--- src/rtl/conv_pkg.sv ---
// conv_pkg: shared defaults and types for the convolution input loader.
//   INWIDTH_D, DI_W_D, DI_H_D, FIL_S_D : default word width / ifmap size / filter side
//   DO_W_D, DO_H_D                     : resulting valid-convolution output size
//   ld_state_e                         : loader FSM state encoding
//   cnt_w()                            : counter/index width for a dimension of n elements
package conv_pkg;

  localparam int INWIDTH_D = 16;
  localparam int DI_W_D    = 7;
  localparam int DI_H_D    = 7;
  localparam int FIL_S_D   = 3;
  localparam int DO_W_D    = DI_W_D - FIL_S_D + 1;
  localparam int DO_H_D    = DI_H_D - FIL_S_D + 1;

  typedef enum logic [1:0] {
    IDLE     = 2'd0,
    LOAD_FIL = 2'd1,
    LOAD_DAT = 2'd2,
    HOLD     = 2'd3
  } ld_state_e;

  // Width needed to index n elements (at least one bit).
  function automatic int cnt_w(input int n);
    return (n <= 1) ? 1 : $clog2(n);
  endfunction

endpackage

--- src/rtl/conv_ld_cnt.sv ---
// conv_ld_cnt: row-major row/column position counter for the loader.
//   clk, rst     : clock, asynchronous active-low reset
//   clr_i        : synchronous clear to (0,0); wins over en_i
//   en_i         : advance one position
//   last_col_i   : highest column index of the current matrix
//   last_row_i   : highest row index of the current matrix
//   col_o, row_o : current position
//   wrap_o       : en_i while sitting on the final position (counter returns to 0,0)
module conv_ld_cnt
  import conv_pkg::*;
#(
  parameter int MAX_W = DI_W_D,
  parameter int MAX_H = DI_H_D,
  parameter int CW    = cnt_w(MAX_W),
  parameter int RW    = cnt_w(MAX_H)
) (
  input  logic          clk,
  input  logic          rst,
  input  logic          clr_i,
  input  logic          en_i,
  input  logic [CW-1:0] last_col_i,
  input  logic [RW-1:0] last_row_i,
  output logic [CW-1:0] col_o,
  output logic [RW-1:0] row_o,
  output logic          wrap_o
);

  logic [CW-1:0] col_q;
  logic [RW-1:0] row_q;
  logic          col_end;
  logic          row_end;

  assign col_end = (col_q == last_col_i);
  assign row_end = (row_q == last_row_i);

  always_ff @(posedge clk or negedge rst) begin
    if (!rst) begin
      col_q <= '0;
      row_q <= '0;
    end else if (clr_i) begin
      col_q <= '0;
      row_q <= '0;
    end else if (en_i) begin
      if (col_end) begin
        col_q <= '0;
        row_q <= row_end ? '0 : row_q + 1'b1;
      end else begin
        col_q <= col_q + 1'b1;
      end
    end
  end

  assign col_o  = col_q;
  assign row_o  = row_q;
  assign wrap_o = en_i && col_end && row_end;

endmodule

--- src/rtl/conv_in_loader.sv ---
// conv_in_loader: streams a tile frame (filter words, then ifmap words, both
// row-major) from a valid/ready source into FILTER / DATA_IN and presents the
// complete tile to the PE array with out_valid until out_ready.
//   clk, rst          : clock, asynchronous active-low reset
//   keep_filter       : (only with CONV_FILTER_REUSE_EN) at the tile handshake,
//                       next frame carries ifmap words only and FILTER is kept
//   in_valid/in_ready : word handshake; in_data signed word, in_last on final word
//   out_valid/out_ready : tile handshake
//   FILTER, DATA_IN   : presented tile, only ever updated with a complete frame
//   frame_err         : one-cycle pulse when in_last is misplaced or missing
// Optional feature macro: CONV_FILTER_REUSE_EN.
// Words land in staging buffers and are copied to the output arrays in the
// cycle the final word is accepted, so an aborted or reset frame never
// disturbs the presented tile.
module conv_in_loader
  import conv_pkg::*;
#(
  parameter int INWIDTH = INWIDTH_D,
  parameter int DI_W    = DI_W_D,
  parameter int DI_H    = DI_H_D,
  parameter int FIL_S   = FIL_S_D
) (
  input  logic                      clk,
  input  logic                      rst,
`ifdef CONV_FILTER_REUSE_EN
  input  logic                      keep_filter,
`endif
  input  logic                      in_valid,
  output logic                      in_ready,
  input  logic signed [INWIDTH-1:0] in_data,
  input  logic                      in_last,
  output logic                      out_valid,
  input  logic                      out_ready,
  output logic signed [INWIDTH-1:0] FILTER  [0:FIL_S-1][0:FIL_S-1],
  output logic signed [INWIDTH-1:0] DATA_IN [0:DI_H-1][0:DI_W-1],
  output logic                      frame_err
);

  localparam int CMAX_W = (FIL_S > DI_W) ? FIL_S : DI_W;
  localparam int CMAX_H = (FIL_S > DI_H) ? FIL_S : DI_H;
  localparam int CW     = cnt_w(CMAX_W);
  localparam int RW     = cnt_w(CMAX_H);
  localparam int FCW    = cnt_w(FIL_S);
  localparam int DCW    = cnt_w(DI_W);
  localparam int DRW    = cnt_w(DI_H);

  ld_state_e state_q, state_d;

  logic          xfer;
  logic          cnt_clr;
  logic          cnt_wrap;
  logic          commit;
  logic          err_d;
  logic          keep_fil;
  logic          out_valid_q;
  logic          frame_err_q;
  logic [CW-1:0] col, last_col;
  logic [RW-1:0] row, last_row;

  logic signed [INWIDTH-1:0] fil_stg [0:FIL_S-1][0:FIL_S-1];
  logic signed [INWIDTH-1:0] dat_stg [0:DI_H-1][0:DI_W-1];
  logic signed [INWIDTH-1:0] fil_q   [0:FIL_S-1][0:FIL_S-1];
  logic signed [INWIDTH-1:0] dat_q   [0:DI_H-1][0:DI_W-1];

`ifdef CONV_FILTER_REUSE_EN
  assign keep_fil = keep_filter;
`else
  assign keep_fil = 1'b0;
`endif

  assign in_ready = (state_q == LOAD_FIL) || (state_q == LOAD_DAT);
  assign xfer     = in_valid && in_ready;

  // The single counter walks the filter matrix or the ifmap depending on phase.
  assign last_col = (state_q == LOAD_FIL) ? CW'(FIL_S - 1) : CW'(DI_W - 1);
  assign last_row = (state_q == LOAD_FIL) ? RW'(FIL_S - 1) : RW'(DI_H - 1);

  conv_ld_cnt #(
    .MAX_W (CMAX_W),
    .MAX_H (CMAX_H),
    .CW    (CW),
    .RW    (RW)
  ) u_cnt (
    .clk        (clk),
    .rst        (rst),
    .clr_i      (cnt_clr),
    .en_i       (xfer),
    .last_col_i (last_col),
    .last_row_i (last_row),
    .col_o      (col),
    .row_o      (row),
    .wrap_o     (cnt_wrap)
  );

  always_comb begin
    state_d = state_q;
    cnt_clr = 1'b0;
    commit  = 1'b0;
    err_d   = 1'b0;
    case (state_q)
      IDLE: state_d = LOAD_FIL;
      LOAD_FIL: begin
        if (xfer) begin
          if (in_last) begin
            // in_last is never legal inside the filter part: restart the frame.
            err_d   = 1'b1;
            cnt_clr = 1'b1;
          end else if (cnt_wrap) begin
            cnt_clr = 1'b1;
            state_d = LOAD_DAT;
          end
        end
      end
      LOAD_DAT: begin
        if (xfer) begin
          if (cnt_wrap && in_last) begin
            commit  = 1'b1;
            state_d = HOLD;
          end else if (cnt_wrap || in_last) begin
            err_d   = 1'b1;
            cnt_clr = 1'b1;
            state_d = LOAD_FIL;
          end
        end
      end
      HOLD: begin
        if (out_ready) begin
          cnt_clr = 1'b1;
          state_d = keep_fil ? LOAD_DAT : LOAD_FIL;
        end
      end
      default: state_d = IDLE;
    endcase
  end

  always_ff @(posedge clk or negedge rst) begin
    if (!rst) begin
      state_q     <= IDLE;
      out_valid_q <= 1'b0;
      frame_err_q <= 1'b0;
    end else begin
      state_q     <= state_d;
      out_valid_q <= (state_d == HOLD);
      frame_err_q <= err_d;
    end
  end

  // Staging buffers: written word by word, contents only matter once committed.
  always_ff @(posedge clk) begin
    if (xfer && (state_q == LOAD_FIL)) begin
      fil_stg[row[FCW-1:0]][col[FCW-1:0]] <= in_data;
    end
    if (xfer && (state_q == LOAD_DAT)) begin
      dat_stg[row[DRW-1:0]][col[DCW-1:0]] <= in_data;
    end
  end

  // Presented tile: the last ifmap word bypasses staging so the tile is
  // complete in the same cycle out_valid rises.
  always_ff @(posedge clk or negedge rst) begin
    if (!rst) begin
      for (int r = 0; r < FIL_S; r++) begin
        for (int c = 0; c < FIL_S; c++) begin
          fil_q[r][c] <= '0;
        end
      end
      for (int r = 0; r < DI_H; r++) begin
        for (int c = 0; c < DI_W; c++) begin
          dat_q[r][c] <= '0;
        end
      end
    end else if (commit) begin
      for (int r = 0; r < FIL_S; r++) begin
        for (int c = 0; c < FIL_S; c++) begin
          fil_q[r][c] <= fil_stg[r][c];
        end
      end
      for (int r = 0; r < DI_H; r++) begin
        for (int c = 0; c < DI_W; c++) begin
          dat_q[r][c] <= dat_stg[r][c];
        end
      end
      dat_q[DI_H-1][DI_W-1] <= in_data;
    end
  end

  assign FILTER    = fil_q;
  assign DATA_IN   = dat_q;
  assign out_valid = out_valid_q;
  assign frame_err = frame_err_q;

endmodule

--- config.mk ---
export PLATFORM = asap7
export DESIGN_NAME = conv_in_loader
export DESIGN_NICKNAME = d
export VERILOG_FILES = /design/src/rtl/conv_pkg.sv /design/src/rtl/conv_ld_cnt.sv /design/src/rtl/conv_in_loader.sv
export SDC_FILE = /design/constraint.sdc
export NUM_CORES = 1
export LEC_CHECK = 0
export BUFFER_PORTS_ARGS = -buffer_cell BUFx3_ASAP7_75t_R
export CAP_MARGIN = 20
export CORE_ASPECT_RATIO = 0.9
export CORE_UTILIZATION = 55
export CORNER = WC
export DETAILED_ROUTE_END_ITERATION = 8
export GPL_ROUTABILITY_DRIVEN = 0
export HOLD_SLACK_MARGIN = 6.0
export PLACE_DENSITY = 0.77
export SLEW_MARGIN = 5
export SYNTH_ARGS = -nofsm -noshare
export SYNTH_HDL_FRONTEND = slang
export SYNTH_HIERARCHICAL = 1
export SYNTH_MINIMUM_KEEP_SIZE = 0
export SYNTH_SLANG_ARGS = --single-unit
--- constraint.sdc ---
# times in ps, capacitances in fF
create_clock -name clk -period 1640 [get_ports clk]
set_input_delay 82 -clock clk [delete_from_list [all_inputs] [get_ports clk]]
set_output_delay 82 -clock clk [all_outputs]
set_load 5 [all_outputs]
==> impl_results.md, run 1 <==
* Status: finished with violations
* Failing checks: slew limit
* Commonest cells in the synthesized netlist: 1,775 x INVx1, 1,024 x OA21x2, 986 x NAND2x1, 938 x DFFASRHQNx1, 912 x DFFHQNx1
* First-pass GRT wire length at 41,210 um
* Pre-Repair DR Iteration Count at 7
* Rel. slew slack at -43.35%
* TritonCTS buffer count at 97
* Fin crit share at 69.52%
* Clock-pin slew on the worst setup and hold paths at 23 ps
* Die Height at 44.52 um
* Antenna diodes at 0
* CTS root buffer: BUFx16f
* Synth Cell Area at approximately 1100 um^2
* Initial Utilization at roughly 55%
* Global routing's busiest layer: M2
* Final setup TNS at 0 ps
* RSZ-0062 raised after global routing: false
* Synth unique cells at 40
* Yosys warning count at 33
* Non-Filler Instances at 10,050
* Post-layout util at 62.97%
* Antenna Nets Post-Route at 0
* Worst Path Arrival at 1251 ps
* Die footprint at 2192 um^2
* I/O Pins at 952
* Initial DRC count at 2,077
* Startpoint type of the worst setup path: register
* Synth Flop Type: DFFASRHQNx1
* Slew Viols, Final at 91
* Mean Syn Cell Area at 0.1371 um^2
* Most frequent cell after synthesis: INVx1
* Largest net degree at the start of global routing at 108
* Fin area at 1260 um^2
* Placed instance area at 1204 um^2
* Cells after Synth at around 8,100
* Static Leak at between 15,000 and 20,000 nW
* Clock buffer depth at 3
* Share of cells above drive strength 1 at 25.03%
* Top area cells in the synthesized netlist: DFFASRHQNx1 32%, DFFHQNx1 24%, OA21x2 9.5%, NAND2x1 7.8%, INVx1 7.0%
* Post-CTS Setup Inserts at 0
* CP endpoint kind: register
* Dominant cell type by area after synthesis: DFFASRHQNx1
* Worst-Skew Late Latency at 146 ps
* Area fraction of the dominant cell type after synthesis at 32.18%
* Worst Max-Slew Pin Slew at 458.7 ps
* Area of the multi-input gates at 357.2 um^2
* Async SR Flop Fraction at between 50% and 60%
* Fmax at between 800 and 900 MHz
* Min Tclk post-route at 1140 ps
* Post-synthesis sequential area ratio at 56.25%
* M3 usage at 30.44%
* Width of the chip at 49.25 um
* WL/cell at ~2.9 um
* Port Buf Inserts at ~950
* Synth Register Bits at 1,850
* Setup CP Type: reg -> reg
* Worst EP required at between 1500 and 2000 ps
* Post-Place Cells at 9,851
* H-Tree Depth at 3
* # setup viols final at 0
* Dpl hpwl at about 19,000 um
* Gr usage total at around 15%
* Post-Route WL at 28,700 um
* M4 track demand over resource at 6.064%
* Nets at 9,590
* Worst hold slack at approximately 26 ps
* Routed via count at 76,370
* Layout Area Growth over Synthesis at 14.02%
* Total grt overflow at 0
* # rows at 157
* Register area at 621.5 um^2
* Fillers at 9,708
* M2 Track Usage GR at 35.62%
* Pwr dens at around 1700 nW/um^2
* Max cap viols at 0
* Hold crit path type: in -> reg
* Crit Path Max Fanout at 107
* Peak supply drop at roughly 1.0 mV
* Vias in the first global route at 65,930
* CTS Sinks at 1,850
* Clk_skew at 16.62 ps
* CTS tree: built
* Final hold vios at 0
* Core area at 2001 um^2
* Remaining DRCs at 0
* Vias per cell at 7.603
==> worst max-delay path: stages (launching register included) <==
cell	delay (ps)
DFFASRHQNx1	146
INVx2	54
AND2x2	55
OR2x2	38
AND2x2	37
AND4x2	59
INVx1	29
NOR2x1	35
AND3x1	62
AND3x4	124
BUFx6f	110
BUFx6f	96
OA21x2	93
==> layout by cell type, fill, tap and decap left out, drive strengths merged, types with 48 or more instances in the layout <==
cell type / n
AND3: 540
OA21: 1024
AOI21: 48
NAND2: 986
AND4: 228
TIEHI: 940
INV: 1812
DFFASRHQN: 938
BUF: 1220
DFFHQN: 912
AO21: 820
OR3: 86
==> kinds of logic (layout without fill, tap and decap cells) <==
family	after synthesis	count (layout)	synth area share, %
buffers and inverters	2383	3037	11.42
and+or+nand+nor	1914	1914	15.52
AOI/OAI and AO/OA	1900	1900	16.66
DFF	1850	1850	56.25
xor gates and xnor gates	9	9	0.1386
other	3	942	0.01188
==> path summary, 6_finish.rpt <==
check	from	slack (ps)	cells past startpoint	to
max in group asynchronous	rst	1161	6	DATA_IN[562]
max	state_q[0]	500	12	FILTER[4]
min in group asynchronous	rst	35	4	DATA_IN[148]
min reg2reg	dat_stg[6][32]	77	2	DATA_IN[32]
min	in_data[5]	26	3	dat_stg[2][21]
max reg2reg	state_q[0]	500	12	FILTER[4]
==> layout make-up <==
cell class	count	share of cell area, %
sequential	1850	49.34
multi-input combinational	3823	28.35
tie	942	3.271
tap	393	0.9097
clock inverter	36	0.3576
timing repair buffer	1074	7.627
clock buffer	146	3.957
inverter	1781	6.192
==> flip-flops by register name, summed over array words and instances, names as in the netlist <==
signal,cells
DATA_IN,784
dat_stg,768
FILTER,144
fil_stg,144
u_cnt/col_o,3
u_cnt/row_o,3
state_q,2
frame_err,1
out_valid,1
==> stage by stage <==
stage | power [mW] | setup slack [ps]
after detailed placement | 1.199 | 602.4
final | 2.094 | 499.9
after CTS | 2.089 | 580.5
after floorplan | 1.163 | 822.1
after global placement | 1.196 | 622.2
after global routing | 2.137 | 510.7
==> report_power, final <==
group          leakage, nW  total, mW  switching, mW  internal, mW
sequential            4070      0.926         0.0346         0.887
clock                 1160      0.915          0.372         0.542
combinational        11400      0.254          0.169        0.0731
==> metal layers <==
metal,routed length (um),up-vias
M3,13780,6617
M1,-,26990
M2,9086,41920
M7,0,-
M4,4990,842
M5,812,10
M6,30,2
==> timing repair <==
item / in CTS / in global routing
endpoints found under the hold margin: 75 / 0
endpoints found under the setup margin: 0 / 0
hold buffers: 10 / 0
No activity file was read; power rests on OpenSTA's default activity.
==> run 2: changes to the inputs <==
==> constraint.sdc (replaced) <==
# times in ps, capacitances in fF
create_clock -name clk -period 1070 [get_ports clk]
set_input_delay 53.5 -clock clk [delete_from_list [all_inputs] [get_ports clk]]
set_output_delay 53.5 -clock clk [all_outputs]
set_load 5 [all_outputs]
==> run 2 against run 1 <==
Via count up 0.76%. Critical path depth down 1. Sequential power up 53%. Utilization up 0.26 points. Wire length up 1.1%. Combinational power up 52%. Fmax up 21%. The run now ends clean. Hold slack worse by 5.4 ps. Worst setup slack worse by 370 ps. First-iteration DRC count up 0.53%. Die area unchanged. Sequential cell count unchanged. Critical path type unchanged.
==> impl_results.md, run 2 (synthesis results as in run 1) <==
* Peak supply drop at around 1.7 mV
* Die Height at about 45 um
* Remaining DRCs at 0
* H-Tree Depth at 3
* Pre-Repair DR Iteration Count at 4
* TritonCTS buffer count at 97
* Post-Route WL at 29,010 um
* Register area at 621.5 um^2
* Routed via count at between 70,000 and 80,000
* Largest net degree at the start of global routing at 102
* FF-to-FF End: DATA_IN[448]
* Core area at 2001 um^2
* Rel. slew slack at 5.642%
* Vias per cell at about 7.6
* # rows at 157
* Worst Reg-to-Reg Cells at 11
* Antenna Nets Post-Route at 0
* Initial Utilization at between 50% and 60%
* I/O Pins at 952
* CTS tree: built
* CP endpoint kind: register
* Status: finished clean
* Crit Path Max Fanout at 93
* Hold crit path type: in -> async
* Total grt overflow at 0
* Setup CP Type: reg -> reg
* Fmax at 1061 MHz
* Worst-Skew Late Latency at 145 ps
* Final setup TNS at 0 ps
* Post-CTS Setup Inserts at 0
* Clock-pin slew on the worst setup and hold paths at approximately 22 ps
* CTS root buffer: BUFx16f
* Die footprint at 2192 um^2
* Worst hold slack at 20.23 ps
* Worst EP required at 1171 ps
* Gr usage total at 15.31%
* Min Tclk post-route at approximately 940 ps
* Pwr dens at approximately 2600 nW/um^2
* Area of the multi-input gates at 357.2 um^2
* M3 usage at 30.85%
* Max cap viols at 0
* Final hold vios at 0
* Max reg flops at 784
* M2 Track Usage GR at 36.27%
* Antenna diodes at 0
* Worst reg2reg setup slack at between 100 and 150 ps
* Reg2reg start: state_q[0]
* Port Buf Inserts at 951
* Worst Max-Slew Pin Slew at 301.9 ps
* Non-Filler Instances at 10,090
* Static Leak at roughly 17,000 nW
* Worst Path Arrival at 1044 ps
* WL/cell at around 2.9 um
* Fin crit share at 88.06%
* Fillers at 9,731
* CP Launch Point: state_q[0]
* Layout Area Growth over Synthesis at 14.49%
* Width of the chip at 49.25 um
* Commonest non-fill, non-tap cell in the layout: INVx1
* Share of cells above drive strength 1 at roughly a quarter
* Startpoint type of the worst setup path: register
* Global routing's busiest layer: M2
* M4 track demand over resource at under 10%
* Most frequent cells in the layout: 1,775 x INVx1, 1,024 x OA21x2, 986 x NAND2x1
* Dpl hpwl at 18,910 um
* RSZ-0062 raised after global routing: false
* CTS Sinks at 1,850
* Vias in the first global route at 66,540
* Clk_skew at between 15 and 20 ps
* Clock buffer depth at 3
* Crit path capture: DATA_IN[448]
* Slew Viols, Final at 0
* Nets at 9,635
* Post-Place Cells at roughly 9,900
* # setup viols final at 0
* First-pass GRT wire length at 41,600 um
* Initial DRC count at 2,088
==> run 2: cell count changes in the layout (fill, tap and decap cells not counted), moves of 3 or more <==
cell / before / now
BUFx2: 55 / 84
BUFx24: 95 / 101
BUFx3: 973 / 977
BUFx4f: 9 / 14
BUFx5: 47 / 43
BUFx6f: 10 / 25
CKINVDCx12: 4 / 0
INVx4: 6 / 2
INVx5: 7 / 2
INVx6: 1 / 4
==> run 2: worst max-delay path, stage by stage (launching register included) <==
cell,delay (ps)
DFFASRHQNx1,145
INVx2,51
AND2x2,54
OR2x2,38
AND2x2,37
AND4x2,59
INVx1,28
NOR2x1,35
AND3x1,60
AND3x4,110
BUFx6f,110
OA21x2,77
==> run 2: power by group <==
group / switching (mW) / internal (mW) / total, mW
clock network: 0.566 / 0.869 / 1.44
registers: 0.0535 / 1.36 / 1.42
logic: 0.261 / 0.115 / 0.387
total: 0.880 / 2.34 / 3.24
==> run 2: metrics by stage <==
| step | setup slack [ps] | total power [mW] | util, % | area [um^2] |
|---|---|---|---|---|
| detailed placement | 174.2 | 1.834 | 60.35 | 1207 |
| floorplan | 252.1 | 1.776 | - | 1146 |
| global placement | 180.5 | 1.830 | 60.35 | 1207 |
| finish | 127.7 | 3.240 | 63.23 | 1265 |
| global route | 114.1 | 3.305 | 63.23 | 1265 |
| CTS | 162.3 | 3.232 | 63.23 | 1265 |
==> run 2: how the worst min path moves through the flow <==
stage | endpoint | from | cells past startpoint | slack [ps]
after detailed placement | FILTER[140] | rst | 1 | 77
after floorplan | DATA_IN[0] | rst | 0 | 25
after CTS | fil_stg[0][19] | in_data[3] | 2 | 7
after global placement | DATA_IN[153] | rst | 1 | 77
after global routing | out_valid | out_ready | 5 | 11
final | DATA_IN[144] | rst | 4 | 20
==> run 2: final cells by class <==
cell class | instances | share of cell area, %
clock inverters | 30 | 0.2697
inverters | 1781 | 6.166
well taps | 393 | 0.9059
clock buffers | 152 | 4.145
flip-flops and latches | 1850 | 49.13
tie cells | 942 | 3.257
multi-input cells | 3823 | 28.23
repair buffers | 1119 | 7.893
==> run 2: metal layers <==
metal / share of wire, % / wire [um] / vias to the layer above
M2: 31 / 9088 / 42040
M6: 0.069 / 20 / 0
M5: 2.9 / 832 / 15
M4: 18 / 5092 / 849
M1: - / - / 27080
M7: 0 / 0 / -
M3: 48 / 13980 / 6976
==> run 2: timing repair <==
item,4_1_cts,5_1_grt
hold buffers,22,0
endpoints found under the hold margin,202,0
setup endpoints to repair,0,0
==> run 3: changes to the inputs <==
--- a/config.mk
+++ b/config.mk
@@ -8,12 +8,12 @@
 export BUFFER_PORTS_ARGS = -buffer_cell BUFx3_ASAP7_75t_R
 export CAP_MARGIN = 20
 export CORE_ASPECT_RATIO = 0.9
-export CORE_UTILIZATION = 55
+export CORE_UTILIZATION = 53
 export CORNER = WC
 export DETAILED_ROUTE_END_ITERATION = 8
 export GPL_ROUTABILITY_DRIVEN = 0
 export HOLD_SLACK_MARGIN = 6.0
-export PLACE_DENSITY = 0.77
+export PLACE_DENSITY = 0.78
 export SLEW_MARGIN = 5
 export SYNTH_ARGS = -nofsm -noshare
 export SYNTH_HDL_FRONTEND = slang
==> constraint.sdc (replaced) <==
# times in ps, capacitances in fF
create_clock -name clk -period 800 [get_ports clk]
set_input_delay 120 -clock clk [delete_from_list [all_inputs] [get_ports clk]]
set_output_delay 120 -clock clk [all_outputs]
set_load 5 [all_outputs]
==> run 3 against run 2 <==
Clock skew increased by 1.8 ps. Total power increased by 32%. Die area rose by 3.6%. Sequential cell count did not move. Cell count increased by 0.41%. First-iteration DRC count is 3.3% lower. Clock-buffer cell count down 14. Sequential share of layout area down 0.13 points.
==> impl_results.md, run 3 (synthesis results as in run 1) <==
* Hold crit path type: in -> async
* Setup CP Type: reg -> reg
* Dpl hpwl at 19,440 um
* Width of the chip at 50.13 um
* Vias in the first global route at 66,580
* Clock buffer depth at 3
* Die Height at 45.32 um
* Final setup TNS at 0 ps
* Worst Reg-to-Reg Cells at 12
* Fmax at 1272 MHz
* Nets at just under 10,000
* FF-to-FF End: DATA_IN[504]
* Worst reg2reg setup slack at between 10 and 15 ps
* Clk_skew at 18.43 ps
* H-Tree Depth at 3
* Worst Max-Slew Pin Slew at approximately 290 ps
* Peak supply drop at 2.489 mV
* Pre-Repair DR Iteration Count at 6
* Status: finished clean
* Initial DRC count at slightly above 2,000
* First-pass GRT wire length at 41,670 um
* Commonest non-fill, non-tap cell in the layout: INVx1
* Slew Viols, Final at 0
* CTS tree: built
* Routed via count at 77,200
* Die footprint at 2272 um^2
* Worst Path Arrival at approximately 900 ps
* Worst EP required at 910 ps
* Port Buf Inserts at ~950
* Pwr dens at 3366 nW/um^2
* DP Worst Slack at about 6.5 ps
* Max reg flops at 784
* WL/cell at between 2 and 3 um
* Remaining DRCs at 0
* Post-Place Cells at 9,943
* Min Tclk post-route at 786.3 ps
* Rel. slew slack at 10.18%
* Worst-Skew Late Latency at roughly 150 ps
* Vias per cell at 7.620
* Largest net degree at the start of global routing at 82
* CTS root buffer: BUFx16f
* Fin area at 1268 um^2
* Startpoint type of the worst setup path: register
* Antenna diodes at 0
* Core area at 2076 um^2
* Fin crit share at between 90 and 100%
* Gr usage total at ~15%
* Final hold vios at 0
* Reg2reg start: state_q[0]
* Non-Filler Instances at 10,130
* Static Leak at 16,950 nW
* Total grt overflow at 0
* Layout Area Growth over Synthesis at 14.79%
* Post-Route WL at 29,290 um
* Crit Path Max Fanout at 60
* Share of cells above drive strength 1 at 25.62%
* # setup viols final at 0
* Antenna Nets Post-Route at 0
* TritonCTS buffer count at 97
* Max cap viols at 0
* Initial Utilization at 53.22%
* I/O Pins at ~950
* Clock-pin slew on the worst setup and hold paths at between 20 and 25 ps
* Placed instance area at 1212 um^2
* Setup ws final at between 10 and 15 ps
* # rows at 160
* Design Power at 4.269 mW
* CP endpoint kind: register
* CTS Sinks at 1,850
* Most frequent cells in the layout: 1,776 x INVx1, 1,024 x OA21x2, 986 x NAND2x1
-- run 3: changes by cell type in the layout (fill, tap and decap cells not counted), moves of 6 or more --
| cell | change |
|---|---|
| INVx5 | +7 |
| BUFx2 | +7 |
| INVx3 | +6 |
| BUFx4 | +6 |
| BUFx6f | +13 |
| BUFx5 | -15 |
| BUFx24 | -8 |
-- run 3: worst max path at each step --
stage,slack (ps),end,from
3_5_place_dp,7,DATA_IN[634],state_q[0]
6_report,14,DATA_IN[504],state_q[0]
3_3_place_gp,19,DATA_IN[613],state_q[0]
2_1_floorplan,7,u_cnt/col_o[2],state_q[1]
5_1_grt,-2,DATA_IN[478],state_q[0]
4_1_cts,-0.6,DATA_IN[653],state_q[0]
-- run 3: final cells by class --
cell class | instances | area, um^2
Fill cell | 9757 | 807.9
Sequential cell | 1850 | 621.5
Multi-Input combinational cell | 3823 | 357.2
Timing Repair Buffer | 1150 | 104.4
Inverter | 1781 | 78.00
Clock buffer | 138 | 47.69
Tie cell | 942 | 41.20
Tap cell | 401 | 11.69
Clock inverter | 46 | 6.678
-- run 3: what timing repair did --
item,CTS,global route
hold buffers,1,0
resized for setup,1,46
endpoints found under the hold margin,27,0
endpoints found under the setup margin,8,740
gates cloned,0,0
setup buffers,0,3
-- run 3: power by group --
group          total (mW)  switching (mW)  internal, mW
sequential           1.89          0.0714          1.82
combinational       0.523           0.353         0.158
clock                1.85           0.776          1.08
total                4.27            1.20          3.05
-- run 3: through the flow --
step	hold slack [ps]	util [%]
after floorplan	91.75	-
after global placement	94.20	58.38
after detailed placement	94.55	58.39
after CTS	7.554	61.02
after global routing	19.14	61.09
final	27.40	61.09
-- run 3: layer usage --
metal | global-route usage [%] | up-vias | part of all wire (%) | wire, um
M6 | 0 | 0 | 0.0068 | 2
M5 | 2.889 | 4 | 3.2 | 951
M2 | 34.80 | 42220 | 31 | 9101
M4 | 5.808 | 853 | 18 | 5133
M7 | 0 | - | 0 | 0
M3 | 29.96 | 6980 | 48 | 14100
M1 | - | 27140 | - | -
-- run 3: worst max-delay path, cell delays in order, from the launching register on --
cell,delay [ps]
DFFASRHQNx1,98
BUFx3,52
AND2x2,48
OR2x2,35
AND2x2,37
AND4x2,58
INVx1,29
NOR2x1,38
AND3x1,61
AND3x4,77
BUFx6f,56
BUFx10,59
OA21x2,58
